File: src/rtl/vga_timing_pkg.sv
// rtl/vga_timing_pkg.sv - 640x480@60Hz VGA timing constants and frame-buffer geometry
package vga_timing_pkg;

  localparam int H_VISIBLE = 640;
  localparam int H_FP      = 16;
  localparam int H_SYNC    = 96;
  localparam int H_BP      = 48;
  localparam int H_TOTAL   = H_VISIBLE + H_FP + H_SYNC + H_BP;

  localparam int V_VISIBLE = 480;
  localparam int V_FP      = 10;
  localparam int V_SYNC    = 2;
  localparam int V_BP      = 33;
  localparam int V_TOTAL   = V_VISIBLE + V_FP + V_SYNC + V_BP;

  localparam int H_SYNC_START = H_VISIBLE + H_FP;
  localparam int H_SYNC_END   = H_SYNC_START + H_SYNC - 1;
  localparam int V_SYNC_START = V_VISIBLE + V_FP;
  localparam int V_SYNC_END   = V_SYNC_START + V_SYNC - 1;

  localparam int SCALE_SHIFT = 2;
  localparam int FB_W        = 160;
  localparam int FB_H        = 120;
  localparam int FB_ADDR_W   = 15;
  localparam int CNT_W       = 10;

  // Each fb pixel covers a 4x4 block, so drop the two LSBs of each counter.
  function automatic logic [FB_ADDR_W-1:0] fb_addr(input logic [CNT_W-1:0] h,
                                                   input logic [CNT_W-1:0] v);
    return {v[8:2], h[9:2]};
  endfunction

endpackage

File: src/rtl/vga_signal_gen_if.sv
// rtl/vga_signal_gen_if.sv - VGA output pins and frame-buffer port B read bus
interface vga_signal_gen_if;
  import vga_timing_pkg::*;

  logic                 VGA_HS;
  logic                 VGA_VS;
  logic [7:0]           VGA_COLOUR;
  logic                 MEM_CLK;
  logic [FB_ADDR_W-1:0] MEM_ADDR;
  logic                 MEM_DATA;

  modport master (
    output VGA_HS, VGA_VS, VGA_COLOUR, MEM_CLK, MEM_ADDR,
    input  MEM_DATA
  );

  modport slave (
    input  VGA_HS, VGA_VS, VGA_COLOUR, MEM_CLK, MEM_ADDR,
    output MEM_DATA
  );

endinterface

File: src/rtl/vga_counter.sv
// rtl/vga_counter.sv - wrap counter 0..MAX with enable and terminal-count flag
module vga_counter #(
  parameter int MAX = 799,
  parameter int W   = 10
) (
  input  logic         clk,
  input  logic         rst_n,
  input  logic         en,
  output logic [W-1:0] count,
  output logic         tc
);

  logic [W-1:0] count_q, count_d;

  assign tc    = (count_q == W'(MAX));
  assign count = count_q;

  always_comb begin
    count_d = count_q;
    if (en) begin
      count_d = tc ? '0 : count_q + 1'b1;
    end
  end

  always_ff @(posedge clk or negedge rst_n) begin
    if (!rst_n) begin
      count_q <= '0;
    end else begin
      count_q <= count_d;
    end
  end

endmodule

File: src/rtl/vga_signal_gen.sv
// rtl/vga_signal_gen.sv - VGA timing generator reading a 1bpp 160x120 frame buffer
module vga_signal_gen
  import vga_timing_pkg::*;
#(
  parameter int H_VIS    = H_VISIBLE,
  parameter int H_FPORCH = H_FP,
  parameter int H_SYNC_W = H_SYNC,
  parameter int H_BPORCH = H_BP,
  parameter int V_VIS    = V_VISIBLE,
  parameter int V_FPORCH = V_FP,
  parameter int V_SYNC_W = V_SYNC,
  parameter int V_BPORCH = V_BP
) (
  input  logic             CLK,
  input  logic             RESET,
  input  logic [15:0]      CONFIG_COLOURS,
  vga_signal_gen_if.master vga
);

  localparam int H_TOT = H_VIS + H_FPORCH + H_SYNC_W + H_BPORCH;
  localparam int V_TOT = V_VIS + V_FPORCH + V_SYNC_W + V_BPORCH;
  localparam logic [CNT_W-1:0] H_VIS_C = CNT_W'(H_VIS);
  localparam logic [CNT_W-1:0] H_SS_C  = CNT_W'(H_VIS + H_FPORCH);
  localparam logic [CNT_W-1:0] H_SE_C  = CNT_W'(H_VIS + H_FPORCH + H_SYNC_W - 1);
  localparam logic [CNT_W-1:0] V_VIS_C = CNT_W'(V_VIS);
  localparam logic [CNT_W-1:0] V_SS_C  = CNT_W'(V_VIS + V_FPORCH);
  localparam logic [CNT_W-1:0] V_SE_C  = CNT_W'(V_VIS + V_FPORCH + V_SYNC_W - 1);

  logic             pix_en_q, pix_en_d;
  logic             hs_q, hs_d;
  logic             vs_q, vs_d;
  logic [7:0]       colour_q, colour_d;
  logic [CNT_W-1:0] hcount, vcount;
  logic             h_tc, v_tc;
  logic             active, raw_hs, raw_vs;

  vga_counter #(.MAX(H_TOT - 1), .W(CNT_W)) u_hcnt (
    .clk(CLK), .rst_n(RESET), .en(pix_en_q), .count(hcount), .tc(h_tc)
  );

  vga_counter #(.MAX(V_TOT - 1), .W(CNT_W)) u_vcnt (
    .clk(CLK), .rst_n(RESET), .en(pix_en_q & h_tc), .count(vcount), .tc(v_tc)
  );

  assign active = (hcount < H_VIS_C) && (vcount < V_VIS_C);
  assign raw_hs = !((hcount >= H_SS_C) && (hcount <= H_SE_C));
  assign raw_vs = !((vcount >= V_SS_C) && (vcount <= V_SE_C));

  // The RAM has already returned this counter's pixel by the time the counters
  // advance, so registering here is the one-pixel delay stage for all outputs.
  always_comb begin
    pix_en_d = ~pix_en_q;
    hs_d     = hs_q;
    vs_d     = vs_q;
    colour_d = colour_q;
    if (pix_en_q) begin
      hs_d     = raw_hs;
      vs_d     = raw_vs;
      colour_d = active ? (vga.MEM_DATA ? CONFIG_COLOURS[15:8] : CONFIG_COLOURS[7:0]) : 8'h00;
    end
  end

  always_ff @(posedge CLK or negedge RESET) begin
    if (!RESET) begin
      pix_en_q <= 1'b0;
      hs_q     <= 1'b1;
      vs_q     <= 1'b1;
      colour_q <= 8'h00;
    end else begin
      pix_en_q <= pix_en_d;
      hs_q     <= hs_d;
      vs_q     <= vs_d;
      colour_q <= colour_d;
    end
  end

  assign vga.VGA_HS     = hs_q;
  assign vga.VGA_VS     = vs_q;
  assign vga.VGA_COLOUR = colour_q;
  assign vga.MEM_CLK    = pix_en_q;
  assign vga.MEM_ADDR   = active ? fb_addr(hcount, vcount) : '0;

endmodule

File: src/flat_wrapper.sv
// flat-port wrapper written by rule: the top's interface ports become plain ports
module vga_signal_gen_flat import vga_timing_pkg::*;
#(
  parameter int H_VIS    = H_VISIBLE,
  parameter int H_FPORCH = H_FP,
  parameter int H_SYNC_W = H_SYNC,
  parameter int H_BPORCH = H_BP,
  parameter int V_VIS    = V_VISIBLE,
  parameter int V_FPORCH = V_FP,
  parameter int V_SYNC_W = V_SYNC,
  parameter int V_BPORCH = V_BP
)
  (CLK, RESET, CONFIG_COLOURS, vga_VGA_HS, vga_VGA_VS, vga_VGA_COLOUR, vga_MEM_CLK, vga_MEM_ADDR, vga_MEM_DATA);
  vga_signal_gen_if vga_i ();
  input  logic CLK;
  input  logic RESET;
  input  logic [15:0] CONFIG_COLOURS;
  output wire logic [$bits(vga_i.VGA_HS)-1:0] vga_VGA_HS;
  output wire logic [$bits(vga_i.VGA_VS)-1:0] vga_VGA_VS;
  output wire logic [$bits(vga_i.VGA_COLOUR)-1:0] vga_VGA_COLOUR;
  output wire logic [$bits(vga_i.MEM_CLK)-1:0] vga_MEM_CLK;
  output wire logic [$bits(vga_i.MEM_ADDR)-1:0] vga_MEM_ADDR;
  input wire logic [$bits(vga_i.MEM_DATA)-1:0] vga_MEM_DATA;
  assign vga_VGA_HS = vga_i.VGA_HS;
  assign vga_VGA_VS = vga_i.VGA_VS;
  assign vga_VGA_COLOUR = vga_i.VGA_COLOUR;
  assign vga_MEM_CLK = vga_i.MEM_CLK;
  assign vga_MEM_ADDR = vga_i.MEM_ADDR;
  assign vga_i.MEM_DATA = vga_MEM_DATA;
  vga_signal_gen #(.H_VIS(H_VIS), .H_FPORCH(H_FPORCH), .H_SYNC_W(H_SYNC_W), .H_BPORCH(H_BPORCH), .V_VIS(V_VIS), .V_FPORCH(V_FPORCH), .V_SYNC_W(V_SYNC_W), .V_BPORCH(V_BPORCH)) u_core (.CLK(CLK), .RESET(RESET), .CONFIG_COLOURS(CONFIG_COLOURS), .vga(vga_i));
endmodule
File: config.mk
export PLATFORM = ihp-sg13g2
export DESIGN_NAME = vga_signal_gen_flat
export DESIGN_NICKNAME = d
export VERILOG_FILES = /design/src/rtl/vga_timing_pkg.sv /design/src/rtl/vga_signal_gen_if.sv /design/src/rtl/vga_counter.sv /design/src/rtl/vga_signal_gen.sv /design/src/flat_wrapper.sv
export SDC_FILE = /design/constraint.sdc
export NUM_CORES = 1
export LEC_CHECK = 0
export ABC_AREA = 0
export BUFFER_PORTS_ARGS = -buffer_cell sg13g2_buf_2
export CORE_UTILIZATION = 48
export CTS_CLUSTER_DIAMETER = 40
export DETAILED_ROUTE_END_ITERATION = 8
export PLACE_DENSITY = 0.88
export SYNTH_ARGS = -nofsm -noshare
export SYNTH_HDL_FRONTEND = slang
export SYNTH_SLANG_ARGS = --single-unit
File: constraint.sdc
create_clock -name CLK -period 1.1 [get_ports CLK]
set_input_delay 0.275 -clock CLK [delete_from_list [all_inputs] [get_ports CLK]]
set_output_delay 0.275 -clock CLK [all_outputs]
set_load 0.01 [all_outputs]
==> results of run 1 <==
worst paths after layout:
check | from | to | slack, ns | cells after the start
setup / recovery | u_core.u_hcnt.count[7]$_DFFE_PN0P_ | vga_MEM_ADDR[8] | -0.21 | 5
hold / removal | RESET | u_core.u_hcnt.count[7]$_DFFE_PN0P_ | 0.29 | 1
setup reg to reg | u_core.u_hcnt.count[2]$_DFFE_PN0P_ | u_core.u_vcnt.count[1]$_DFFE_PN0P_ | -0.04 | 6
hold reg to reg | u_core.vga.VGA_COLOUR[6]$_DFFE_PN0P_ | u_core.vga.VGA_COLOUR[6]$_DFFE_PN0P_ | 0.29 | 2
max in group asynchronous | RESET | u_core.vga.VGA_COLOUR[7]$_DFFE_PN0P_ | 0.53 | 2
min in group CLK | u_core.vga.VGA_COLOUR[6]$_DFFE_PN0P_ | u_core.vga.VGA_COLOUR[6]$_DFFE_PN0P_ | 0.29 | 2
final cells by class:
type,instances,area (um2),share of cell area
Multi-Input combinational cell,120,1290,0.336
Inverter,13,70.8,0.0185
Clock buffer,15,174,0.0455
Timing Repair Buffer,86,764,0.199
Clock inverter,1,5.44,0.00142
Sequential cell,31,1530,0.399
cell families (layout without fill, tap and decap cells):
family                    count (synthesis)  count (layout)
and+or+nand+nor                          73              73
DFF                                      31              31
AOI/OAI and AO/OA                        24              24
buffers and inverters                    22             115
xor gates and xnor gates                 13              13
muxes                                    10              10
worst max-delay path: stages (launching register included):
cell and delay, ns:
dfrbpq_1 0.19, or2_1 0.11, a221oi_1 0.15, buf_2 0.17
and2_1 0.12, buf_2 0.08
stage by stage:
step / power, W / util / hold WS, ns
finish: 0.00228 / 0.648 / 0.285
global route: 0.00235 / 0.648 / 0.280
CTS: 0.00230 / 0.633 / 0.287
detailed placement: 0.00165 / 0.590 / 0.283
global placement: 0.00164 / 0.590 / 0.279
floorplan: 0.00159 / - / 0.267
flip-flops by register name, indices dropped and copies added (netlist names):
name / count
u_core.vga.MEM_CLK: 1
u_core.u_vcnt.count: 10
u_core.u_hcnt.count: 10
u_core.vga.VGA_HS: 1
u_core.vga.VGA_VS: 1
u_core.vga.VGA_COLOUR: 8
layer usage:
layer   GRT usage  wire length (um)
Metal3     0.0991              2570
Metal4          0               177
Metal2      0.176              3360
Metal5          0                 0
cell usage after synthesis, drive strengths merged, types with 2 or more instances:
library cell  number
dfrbpq            31
nor3               2
and3               4
nor2               5
buf                9
mux2              10
nand2b             3
xnor2             10
nand4              3
and2              18
and4               2
or2                4
o21ai             18
nand3             15
nor4               2
xor2               3
a21oi              4
nand2             12
inv               13
power by group through the flow:
stage / combinational (W) / clock (W) / sequential [W]
after floorplan: 0.0000350 / 0 / 0.00155
after global placement: 0.0000985 / 0 / 0.00155
after detailed placement: 0.000100 / 0 / 0.00155
after CTS: 0.000101 / 0.000663 / 0.00153
after global routing: 0.000111 / 0.000711 / 0.00153
final: 0.0000999 / 0.000652 / 0.00153
timing repair:
item                                    4_1_cts  5_1_grt
pin swaps                                    10       15
setup buffers                                 6        7
endpoints found under the setup margin       23       33
gates resized for setup                       9       10
==> results.md, run 1 <==
* Maximum frequency from static timing analysis at 0.761 GHz
* Largest cells by area after synthesis: dfrbpq_1 (51%), mux2_1 (6.1%), and2_1 (5.5%), o21ai_1 (5.5%), xnor2_1 (4.9%)
* Count of unresolved DRC violations after routing at 0
* Final max-slew violation count at 0
* Number of buffers inserted during clock tree synthesis at 9
* Starting DRC count in detailed routing at 136
* # rows at 20
* CTS tree: done
* Final HPWL from detailed placement at 4.44 mm
* Startpoint Class: flop
* Non-filler instance count after layout at 266
* Root buffer selected by CTS: buf_4
* Unrepaired setup endpoints after global routing: yes
* Pre-Repair DR Iteration Count at 4
* Slew of the pin with the lowest slew margin at 0.247 ns
* Starting density of the core at 0.501
* Ant. Diodes at 0
* Cell Area, Synth at 2960 um2
* Worst clock skew at 0.00649 ns
* Worst Setup Slack post-DPL at -0.0644 ns
* Crit path arrival time at 1.04 ns
* Count of fill cells added during filler insertion at 303
* Share of the synthesized area in compound gates (AO/OA/AOI/OAI) at 0.0765
* Status: finished, violations left
* Post-synthesis share of cell area spent on xor and xnor gates at 0.0636
* Fraction of final layout cells with drive strength greater than 1 at 0.282
* Required time at the worst-slack endpoint at 0.82 ns
* Number of antenna violations at the first check in global routing at 0
* Max-slew headroom at 0.901
* Total length of routed wires at 6.11 mm
* Setup CP Type: reg2out
* Syn-to-layout area delta at 29.3%
* H-Tree Depth at 3
* Leakage dissipation at 154 nW
* Final Worst Setup Slack at -0.213 ns
* Floorplan die width at 114 um
* Number of nets in the layout at 280
* Total grt overflow at 0
* Most common cell after layout, fill and taps aside: buf_2
* Final std cell area, no fill at 3830 um2
* Reg clk slew, reported paths at 0.04 ns
* Number of sinks handled by clock tree synthesis at 31
* Flip-flop cell with the highest count after synthesis: dfrbpq_1
* Failing checks: setup timing
* Via count of the first global-routing pass at 1,460
* Total global-route track usage at 0.0664
* Internal Power at 0.00194 W
* Max-cap check violation count at 0
* Post-synthesis instance total at 173
* Vias post-DR at 1,490
* Total Negative Setup Slacks at -3.10 ns
* Global-route wire length before repair at 9.25 mm
* Post-route minimum period at 1.31 ns
* Mean instance size in the synthesized netlist at 17.1 um2
* Clk pwr share at 0.286
* Average wire per cell in the routed design at 23.0 um
* Dominant combinational cell family by area after synthesis: simple AND/OR/NAND/NOR gates
* CP max FO at 8
* Pin count of the biggest net entering global routing at 9
* Total power density per cell area at 596 nW/um2
* Post-synth top area share at 0.512
* Most used cells in the layout excluding fill and tap cells: buf_2 (51), buf_1 (37), dfrbpq_1 (25)
* Number of max-fanout violations in the final report at 0
* Tap cell instance count at 0
* Clock buffer depth at 2
* Post-detailed-route via-to-cell ratio at 5.60
* Switching power summed over all nets at 0.000343 W
* Setup crit end kind: output port
* Clock latency on the worst-skew pair at 0.22 ns
* Synthesized flop and latch total at 31
* Core box area at 5910 um2
* Number of top-level pins at 45
* Largest area contributor in the synthesized netlist: dfrbpq_1
* Yosys warns at 1
* Die H at 114 um
* Post-synthesis cell type count at 26
* Sequential cell fraction of total power at 0.671
* Maximum resistive drop on vdd at 3620 uV
* Final ANT Viol Nets at 0
* Simple logic cell fraction of the synthesized area at 0.229
* Final hold viol count at 0
* Portion of total power attributed to combinational logic at 0.044
* Path class of the lowest-slack min-delay path: in2async
* Multiplexer share of the synthesized area at 0.0612
* Die Outline Area at 12,900 um2
* Quantity of hold-fixing buffers added after cts at 0
* Cell Area, Placed at 3490 um2
* Switching share of total power at 0.150
* Gpl congestion at 0.490
* Post-Syn Nets at 192
* Port Buffer Count at 44
* Placed insts at 237
* Setup-failing EPs final at 18
* Share of the yosys chip area belonging to registers at 0.512
* Final Cycle Share at 1.19
Note: power is estimated with default switching activity, not from simulation.
==> run 2: changes to the inputs <==
--- a/config.mk
+++ b/config.mk
@@ -11,6 +11,7 @@
 export CTS_CLUSTER_DIAMETER = 40
 export DETAILED_ROUTE_END_ITERATION = 8
 export PLACE_DENSITY = 0.88
+export RECOVER_POWER = 50
 export SYNTH_ARGS = -nofsm -noshare
 export SYNTH_HDL_FRONTEND = slang
 export SYNTH_SLANG_ARGS = --single-unit
==> run 2 against run 1 <==
The flow still finishes with violations (setup timing); combinational power down 0.4%; total power barely moved; final cell count unchanged; final area about the same; via count rose by 0.47%; clock power hardly changed; sequential share of layout area about the same; global-route usage unchanged; non-clock buffer count stayed put; first-iteration DRC count shrank 1.5%.
==> results.md, run 2 (synthesis gave the netlist of run 1 again) <==
* Cell Area, Placed at 3490 um2 (unchanged)
* Starting DRC count in detailed routing at 134 (was 136)
* Placed insts at 237 (unchanged)
* Metal3 routed wirelength at 2.58 mm (was 2.57 mm)
* Failing checks: setup timing (unchanged)
* Worst reg2reg endpoint: u_core.u_vcnt.count[1]$_DFFE_PN0P_ (unchanged)
* Reg clk slew, reported paths at 0.04 ns (about the same)
* Root buffer selected by CTS: buf_4 (unchanged)
* Crit path arrival time at 1.04 ns (about the same)
* Most common cell after layout, fill and taps aside: buf_2 (unchanged)
* Port Buffer Count at 44 (unchanged)
* CP max FO at 8 (unchanged)
* Final hold viol count at 0 (unchanged)
* Count of unresolved DRC violations after routing at 0 (unchanged)
* Final ANT Viol Nets at 0 (unchanged)
* Ant. Diodes at 0 (unchanged)
* Final max-slew violation count at 0 (unchanged)
* Maximum frequency from static timing analysis at 0.762 GHz (was 0.761 GHz)
* Max-cap check violation count at 0 (unchanged)
* Max-slew headroom at 0.903 (was 0.901)
* Post-detailed-route via-to-cell ratio at 5.63 (was 5.60)
* Die Outline Area at 12,900 um2 (unchanged)
* Clock buffer depth at 2 (unchanged)
* Slew of the pin with the lowest slew margin at 0.244 ns (was 0.247 ns)
* Final Worst Setup Slack at -0.212 ns (was -0.213 ns)
* Clock latency on the worst-skew pair at 0.22 ns (about the same)
* H-Tree Depth at 3 (unchanged)
* Pre-Repair DR Iteration Count at 4 (unchanged)
* Setup-failing EPs final at 19 (was 18)
* Non-filler instance count after layout at 266 (unchanged)
* Setup CP Type: reg2out (unchanged)
* Number of sinks handled by clock tree synthesis at 31 (unchanged)
* Gpl congestion at 0.490 (unchanged)
* Global-route wire length before repair at 9.25 mm (unchanged)
* Detail Route Metal4 WL at 189 um (was 177 um)
* Critical hold path startpoint: u_core.vga.VGA_COLOUR[6]$_DFFE_PN0P_
* CTS tree: done (unchanged)
* Final std cell area, no fill at 3830 um2 (about the same)
* Number of buffers inserted during clock tree synthesis at 9 (unchanged)
* Total length of routed wires at 6.13 mm (was 6.11 mm)
* Metal2 routed wirelength after detailed routing at 3.37 mm (was 3.36 mm)
* Worst clock skew at 0.00693 ns (was 0.00649 ns)
* Maximum resistive drop on vdd at 3620 uV (about the same)
* Status: finished, violations left (unchanged)
* Total power density per cell area at 596 nW/um2 (about the same)
* Starting density of the core at 0.501 (unchanged)
* Required time at the worst-slack endpoint at 0.82 ns (about the same)
* Setup crit end kind: output port (unchanged)
* Core box area at 5910 um2 (unchanged)
* Syn-to-layout area delta at 29.1% (was 29.3%)
* Worst reg2reg setup slack at -0.04 ns (about the same)
* Total grt overflow at 0 (unchanged)
* Startpoint Class: flop (unchanged)
* Unrepaired setup endpoints after global routing: yes (unchanged)
* Path class of the lowest-slack min-delay path: reg2reg (was in2async)
* Number of nets in the layout at 280 (unchanged)
* # rows at 20 (unchanged)
* Tap cell instance count at 0 (unchanged)
* Vias post-DR at 1,497 (was 1,490)
* Worst Reg2Reg Path Length in Cells at 6 (unchanged)
* Average wire per cell in the routed design at 23.0 um (about the same)
* Die H at 114 um (unchanged)
* Capture endpoint of the worst hold path: u_core.vga.VGA_COLOUR[6]$_DFFE_PN0P_
* Number of antenna violations at the first check in global routing at 0 (unchanged)
* Worst R2R Start: u_core.u_hcnt.count[2]$_DFFE_PN0P_ (unchanged)
* Most used cells in the layout excluding fill and tap cells: buf_2 (49), buf_1 (39), dfrbpq_1 (25) (was buf_2 (51), buf_1 (37), dfrbpq_1 (25))
* Quantity of hold-fixing buffers added after cts at 0 (unchanged)
* Final Cycle Share at 1.19 (about the same)
* Leakage dissipation at 154 nW (about the same)
* Post-route minimum period at 1.31 ns (about the same)
* Floorplan die width at 114 um (unchanged)
* Pin count of the biggest net entering global routing at 9 (unchanged)
* Number of top-level pins at 45 (unchanged)
* Via count of the first global-routing pass at 1,460 (unchanged)
* Final HPWL from detailed placement at 4.44 mm (unchanged)
* Total global-route track usage at 0.0664 (unchanged)
* Highest routing layer actually used: Metal4 (unchanged)
* Fraction of final layout cells with drive strength greater than 1 at 0.274 (was 0.282)
* Cells on Worst Hold Path at 2
* Number of max-fanout violations in the final report at 0 (unchanged)
==> run 2: cell types whose count changed in the layout (fill, tap and decap cells not counted) <==
cell,change
buf_1,+2
buf_2,-2
==> run 2: critical path: stages, from the launching register on <==
cell      delay [ns]
dfrbpq_1        0.19
or2_1           0.11
a221oi_1        0.15
buf_2           0.17
and2_1          0.11
buf_2           0.08
==> run 2: timing repair <==
| action | CTS | global route |
|---|---|---|
| pin swaps | 10 | 15 |
| setup buffers | 6 | 7 |
| endpoints found under the setup margin | 23 | 33 |
| resized for setup | 9 | 10 |
==> run 2: report_power, final <==
| part | switching (W) | internal [W] | total (W) |
|---|---|---|---|
| clock network | 0.000290 | 0.000363 | 0.000653 |
| registers | 0.00000632 | 0.00152 | 0.00153 |
| logic | 0.0000473 | 0.0000522 | 0.0000995 |
==> run 2: metrics by stage <==
stage	utilization	setup TNS, ns	setup slack, ns	hold WS, ns	total power, W
global route	0.647	-6.22	-0.341	0.324	0.00235
CTS	0.633	-3.13	-0.224	0.287	0.00230
global placement	0.590	-0.0321	-0.0135	0.279	0.00164
finish	0.647	-3.09	-0.212	0.294	0.00228
detailed placement	0.590	-0.374	-0.0644	0.283	0.00165
floorplan	-	-0.0679	-0.0426	0.267	0.00159
==> run 2: metal layers <==
metal / track usage / vias up
Metal5: 0 / -
Metal4: 0 / 0
Metal3: 0.0991 / 42
Metal2: 0.176 / 666
Metal1: - / 789
==> run 2: area by class of cell <==
| type | instances | area, um2 |
|---|---|---|
| Clock inverter | 1 | 5.44 |
| Multi-Input combinational cell | 120 | 1290 |
| Timing Repair Buffer | 86 | 760 |
| Fill cell | 305 | 2090 |
| Inverter | 13 | 70.8 |
| Clock buffer | 15 | 174 |
| Sequential cell | 31 | 1530 |
==> run 2: worst max path at each step <==
| stage | from | end | slack (ns) | depth (start not counted) |
|---|---|---|---|---|
| after CTS | u_core.u_hcnt.count[8]$_DFFE_PN0P_ | vga_MEM_ADDR[14] | -0.22 | 5 |
| after global placement | u_core.u_hcnt.count[2]$_DFFE_PN0P_ | u_core.u_vcnt.count[3]$_DFFE_PN0P_ | -0.01 | 6 |
| final | u_core.u_hcnt.count[7]$_DFFE_PN0P_ | vga_MEM_ADDR[14] | -0.21 | 5 |
| after global routing | u_core.u_hcnt.count[8]$_DFFE_PN0P_ | vga_MEM_ADDR[7] | -0.34 | 5 |
| after detailed placement | u_core.u_hcnt.count[2]$_DFFE_PN0P_ | u_core.u_vcnt.count[3]$_DFFE_PN0P_ | -0.06 | 6 |
| after floorplan | u_core.u_hcnt.count[2]$_DFFE_PN0P_ | u_core.u_vcnt.count[4]$_DFFE_PN0P_ | -0.04 | 7 |
==> run 3: changes to the inputs <==
--- a/config.mk
+++ b/config.mk
@@ -10,7 +10,7 @@
 export CORE_UTILIZATION = 48
 export CTS_CLUSTER_DIAMETER = 40
 export DETAILED_ROUTE_END_ITERATION = 8
-export PLACE_DENSITY = 0.88
+export PLACE_DENSITY = 0.78
 export RECOVER_POWER = 50
 export SYNTH_ARGS = -nofsm -noshare
 export SYNTH_HDL_FRONTEND = slang
==> run 3 against run 2 <==
The run still ends with setup timing unresolved; sequential power barely moved; utilization fell by 0.12 points; routed wire length decreased by 3.0%; final area shrank 0.19%; clock skew is 0.0019 ns lower; final cell count shrank 0.75%; die area did not move; critical path depth unchanged; count of clock-buffer cells in the layout decreased by 1; sequential share of layout area barely moved; total power fell by 1.1%.
==> results.md, run 3 (synthesis gave the netlist of run 1 again) <==
* Status: finished, violations left (unchanged)
* Failing checks: setup timing (unchanged)
* Total length of routed wires at 5.95 mm (was 6.13 mm)
* Final Cycle Share at 1.24 (was 1.19)
* Total global-route track usage at 0.0638 (was 0.0664)
* Final Worst Setup Slack at -0.268 ns (was -0.212 ns)
* Global-route wire length before repair at 8.96 mm (was 9.25 mm)
* Setup-failing EPs final at 23 (was 19)
* Port Buffer Count at 44 (unchanged)
* Final max-slew violation count at 0 (unchanged)
* Clock latency on the worst-skew pair at 0.22 ns (about the same)
* Post-route minimum period at 1.37 ns (was 1.31 ns)
* Floorplan die width at 114 um (unchanged)
* Final std cell area, no fill at 3820 um2 (was 3830 um2)
* Pin count of the biggest net entering global routing at 9 (unchanged)
* Crit path largest cell delay at 0.20 ns (was 0.19 ns)
* Max-cap check violation count at 0 (unchanged)
* Total power after layout at 0.00226 W (was 0.00228 W)
* Crit path launch: u_core.u_hcnt.count[8]$_DFFE_PN0P_ (was u_core.u_hcnt.count[7]$_DFFE_PN0P_)
* Number of nets in the layout at 279 (was 280)
* Gpl congestion at 0.477 (was 0.490)
* Setup CP Type: reg2out (unchanged)
* Starting DRC count in detailed routing at 100 (was 134)
* Count of fill cells added during filler insertion at 293 (was 305)
* Die Outline Area at 12,900 um2 (unchanged)
* Setup crit end kind: output port (unchanged)
* Die H at 114 um (unchanged)
* CTS tree: done (unchanged)
* Maximum resistive drop on vdd at 3960 uV (was 3620 uV)
* Fraction of final layout cells with drive strength greater than 1 at 0.273 (was 0.274)
* Final ANT Viol Nets at 0 (unchanged)
* Leakage dissipation at 156 nW (was 154 nW)
* Total grt overflow at 0 (unchanged)
* Startpoint Class: flop (unchanged)
* Core box area at 5910 um2 (unchanged)
* Most used cells in the layout excluding fill and tap cells: buf_2 (50), buf_1 (37), dfrbpq_1 (27) (was buf_2 (49), buf_1 (39), dfrbpq_1 (25))
* Slew of the pin with the lowest slew margin at 0.245 ns (was 0.244 ns)
* Max-slew headroom at 0.902 (was 0.903)
* Worst reg2reg setup slack at -0.02 ns (was -0.04 ns)
* Via count of the first global-routing pass at 1,463 (was 1,460)
* Number of max-fanout violations in the final report at 0 (unchanged)
* CP most frequent cell: buf_2 (unchanged)
* Ant. Diodes at 0 (unchanged)
* Maximum frequency from static timing analysis at 0.731 GHz (was 0.762 GHz)
* Critical path endpoint: vga_MEM_ADDR[3] (was vga_MEM_ADDR[14])
* Path class of the lowest-slack min-delay path: reg2reg (unchanged)
* CP max FO at 8 (unchanged)
* Required time at the worst-slack endpoint at 0.82 ns (about the same)
* Worst clock skew at 0.00501 ns (was 0.00693 ns)
* Cell Area, Placed at 3520 um2 (was 3490 um2)
* Worst reg2reg endpoint: u_core.u_vcnt.count[4]$_DFFE_PN0P_ (was u_core.u_vcnt.count[1]$_DFFE_PN0P_)
* Starting density of the core at 0.501 (unchanged)
* Number of sinks handled by clock tree synthesis at 31 (unchanged)
* Number of buffers inserted during clock tree synthesis at 9 (unchanged)
* Worst R2R Start: u_core.u_hcnt.count[0]$_DFFE_PN0P_ (was u_core.u_hcnt.count[2]$_DFFE_PN0P_)
* Clock buffer depth at 2 (unchanged)
* Root buffer selected by CTS: buf_4 (unchanged)
* # rows at 20 (unchanged)
* Critical-path top delay cell: a221oi_1 (was dfrbpq_1)
* Final HPWL from detailed placement at 4.26 mm (was 4.44 mm)
* Reg clk slew, reported paths at 0.04 ns (about the same)
* Total Negative Setup Slacks at -3.90 ns (was -3.09 ns)
* Average wire per cell in the routed design at 22.5 um (was 23.0 um)
* Pre-Repair DR Iteration Count at 4 (unchanged)
* Number of antenna violations at the first check in global routing at 0 (unchanged)
* Count of unresolved DRC violations after routing at 0 (unchanged)
* Post-detailed-route via-to-cell ratio at 5.64 (was 5.63)
* Syn-to-layout area delta at 28.9% (was 29.1%)
* Number of top-level pins at 45 (unchanged)
* Total power density per cell area at 591 nW/um2 (was 596 nW/um2)
* Final hold viol count at 0 (unchanged)
* Most common cell after layout, fill and taps aside: buf_2 (unchanged)
* Crit path arrival time at 1.09 ns (was 1.04 ns)
* Worst-path cell chain: or2_1 -> a221oi_1 -> buf_2 -> and2_1 -> buf_2 (unchanged)
* H-Tree Depth at 3 (unchanged)
* Quantity of hold-fixing buffers added after cts at 0 (unchanged)
* Tap cell instance count at 0 (unchanged)
* Vias post-DR at 1,490 (was 1,497)
* Worst Reg2Reg Path Length in Cells at 5 (was 6)
* Unrepaired setup endpoints after global routing: yes (unchanged)
## run 3: cell types whose count changed in the layout (fill, tap and decap cells not counted), moves of 2 or more
cell | before | now
buf_1 | 39 | 37
buf_4 | 11 | 9
dfrbpq_1 | 25 | 27
dfrbpq_2 | 6 | 4
## run 3: area by class of cell
cell class	instances	area, um2	share of cell area
clock buffer	14	167	0.0437
clock inverter	1	5.44	0.00142
inverter	13	70.8	0.0185
multi-input combinational	120	1300	0.339
sequential	31	1530	0.399
timing repair buffer	85	757	0.198
## run 3: per-stage QoR
stage / cells / hold WS [ns] / setup WS, ns / util
floorplan: 173 / 0.267 / -0.0426 / -
global placement: 242 / 0.281 / -0.0433 / 0.595
detailed placement: 242 / 0.283 / -0.0764 / 0.595
CTS: 260 / 0.285 / -0.267 / 0.632
global route: 264 / 0.308 / -0.371 / 0.646
finish: 264 / 0.293 / -0.268 / 0.646
## run 3: worst min-delay path by stage
stage                                         start                                    to  slack (ns)  depth (start not counted)
6_report       u_core.vga.VGA_COLOUR[7]$_DFFE_PN0P_  u_core.vga.VGA_COLOUR[7]$_DFFE_PN0P_        0.29                          2
5_1_grt        u_core.vga.VGA_COLOUR[7]$_DFFE_PN0P_  u_core.vga.VGA_COLOUR[7]$_DFFE_PN0P_        0.31                          2
4_1_cts                                       RESET    u_core.u_hcnt.count[3]$_DFFE_PN0P_        0.28                          1
3_5_place_dp   u_core.vga.VGA_COLOUR[7]$_DFFE_PN0P_  u_core.vga.VGA_COLOUR[7]$_DFFE_PN0P_        0.28                          2
3_3_place_gp   u_core.vga.VGA_COLOUR[0]$_DFFE_PN0P_  u_core.vga.VGA_COLOUR[0]$_DFFE_PN0P_        0.28                          2
2_1_floorplan    u_core.u_hcnt.count[0]$_DFFE_PN0P_    u_core.u_hcnt.count[0]$_DFFE_PN0P_        0.27                          1
## run 3: routing by layer
layer | GRT usage | routed length (um) | vias to the layer above
Metal5 | 0 | 0 | -
Metal4 | 0 | 81 | 0
Metal3 | 0.104 | 2700 | 27
Metal2 | 0.156 | 3160 | 678
Metal1 | - | - | 785
## run 3: where the power goes
| group | internal [W] | total [W] | switching [W] |
|---|---|---|---|
| combinational | 0.0000518 | 0.0000993 | 0.0000476 |
| sequential | 0.00152 | 0.00153 | 0.00000611 |
| clock | 0.000352 | 0.000628 | 0.000276 |
| total | 0.00193 | 0.00226 | 0.000329 |
## run 3: repair_timing
item | in CTS | in global routing
endpoints found under the setup margin | 28 | 36
setup buffers | 4 | 4
pin swaps | 8 | 12
resized for setup | 7 | 12
gates cloned | 0 | 0
## run 3: critical path, delay by kind of cell, from the launching register on
family	cells	cell delay [ns]
AND/OR/NAND/NOR	2	0.22
buffers and inverters	2	0.27
flip-flops	1	0.19
AO/OA/AOI/OAI	1	0.20
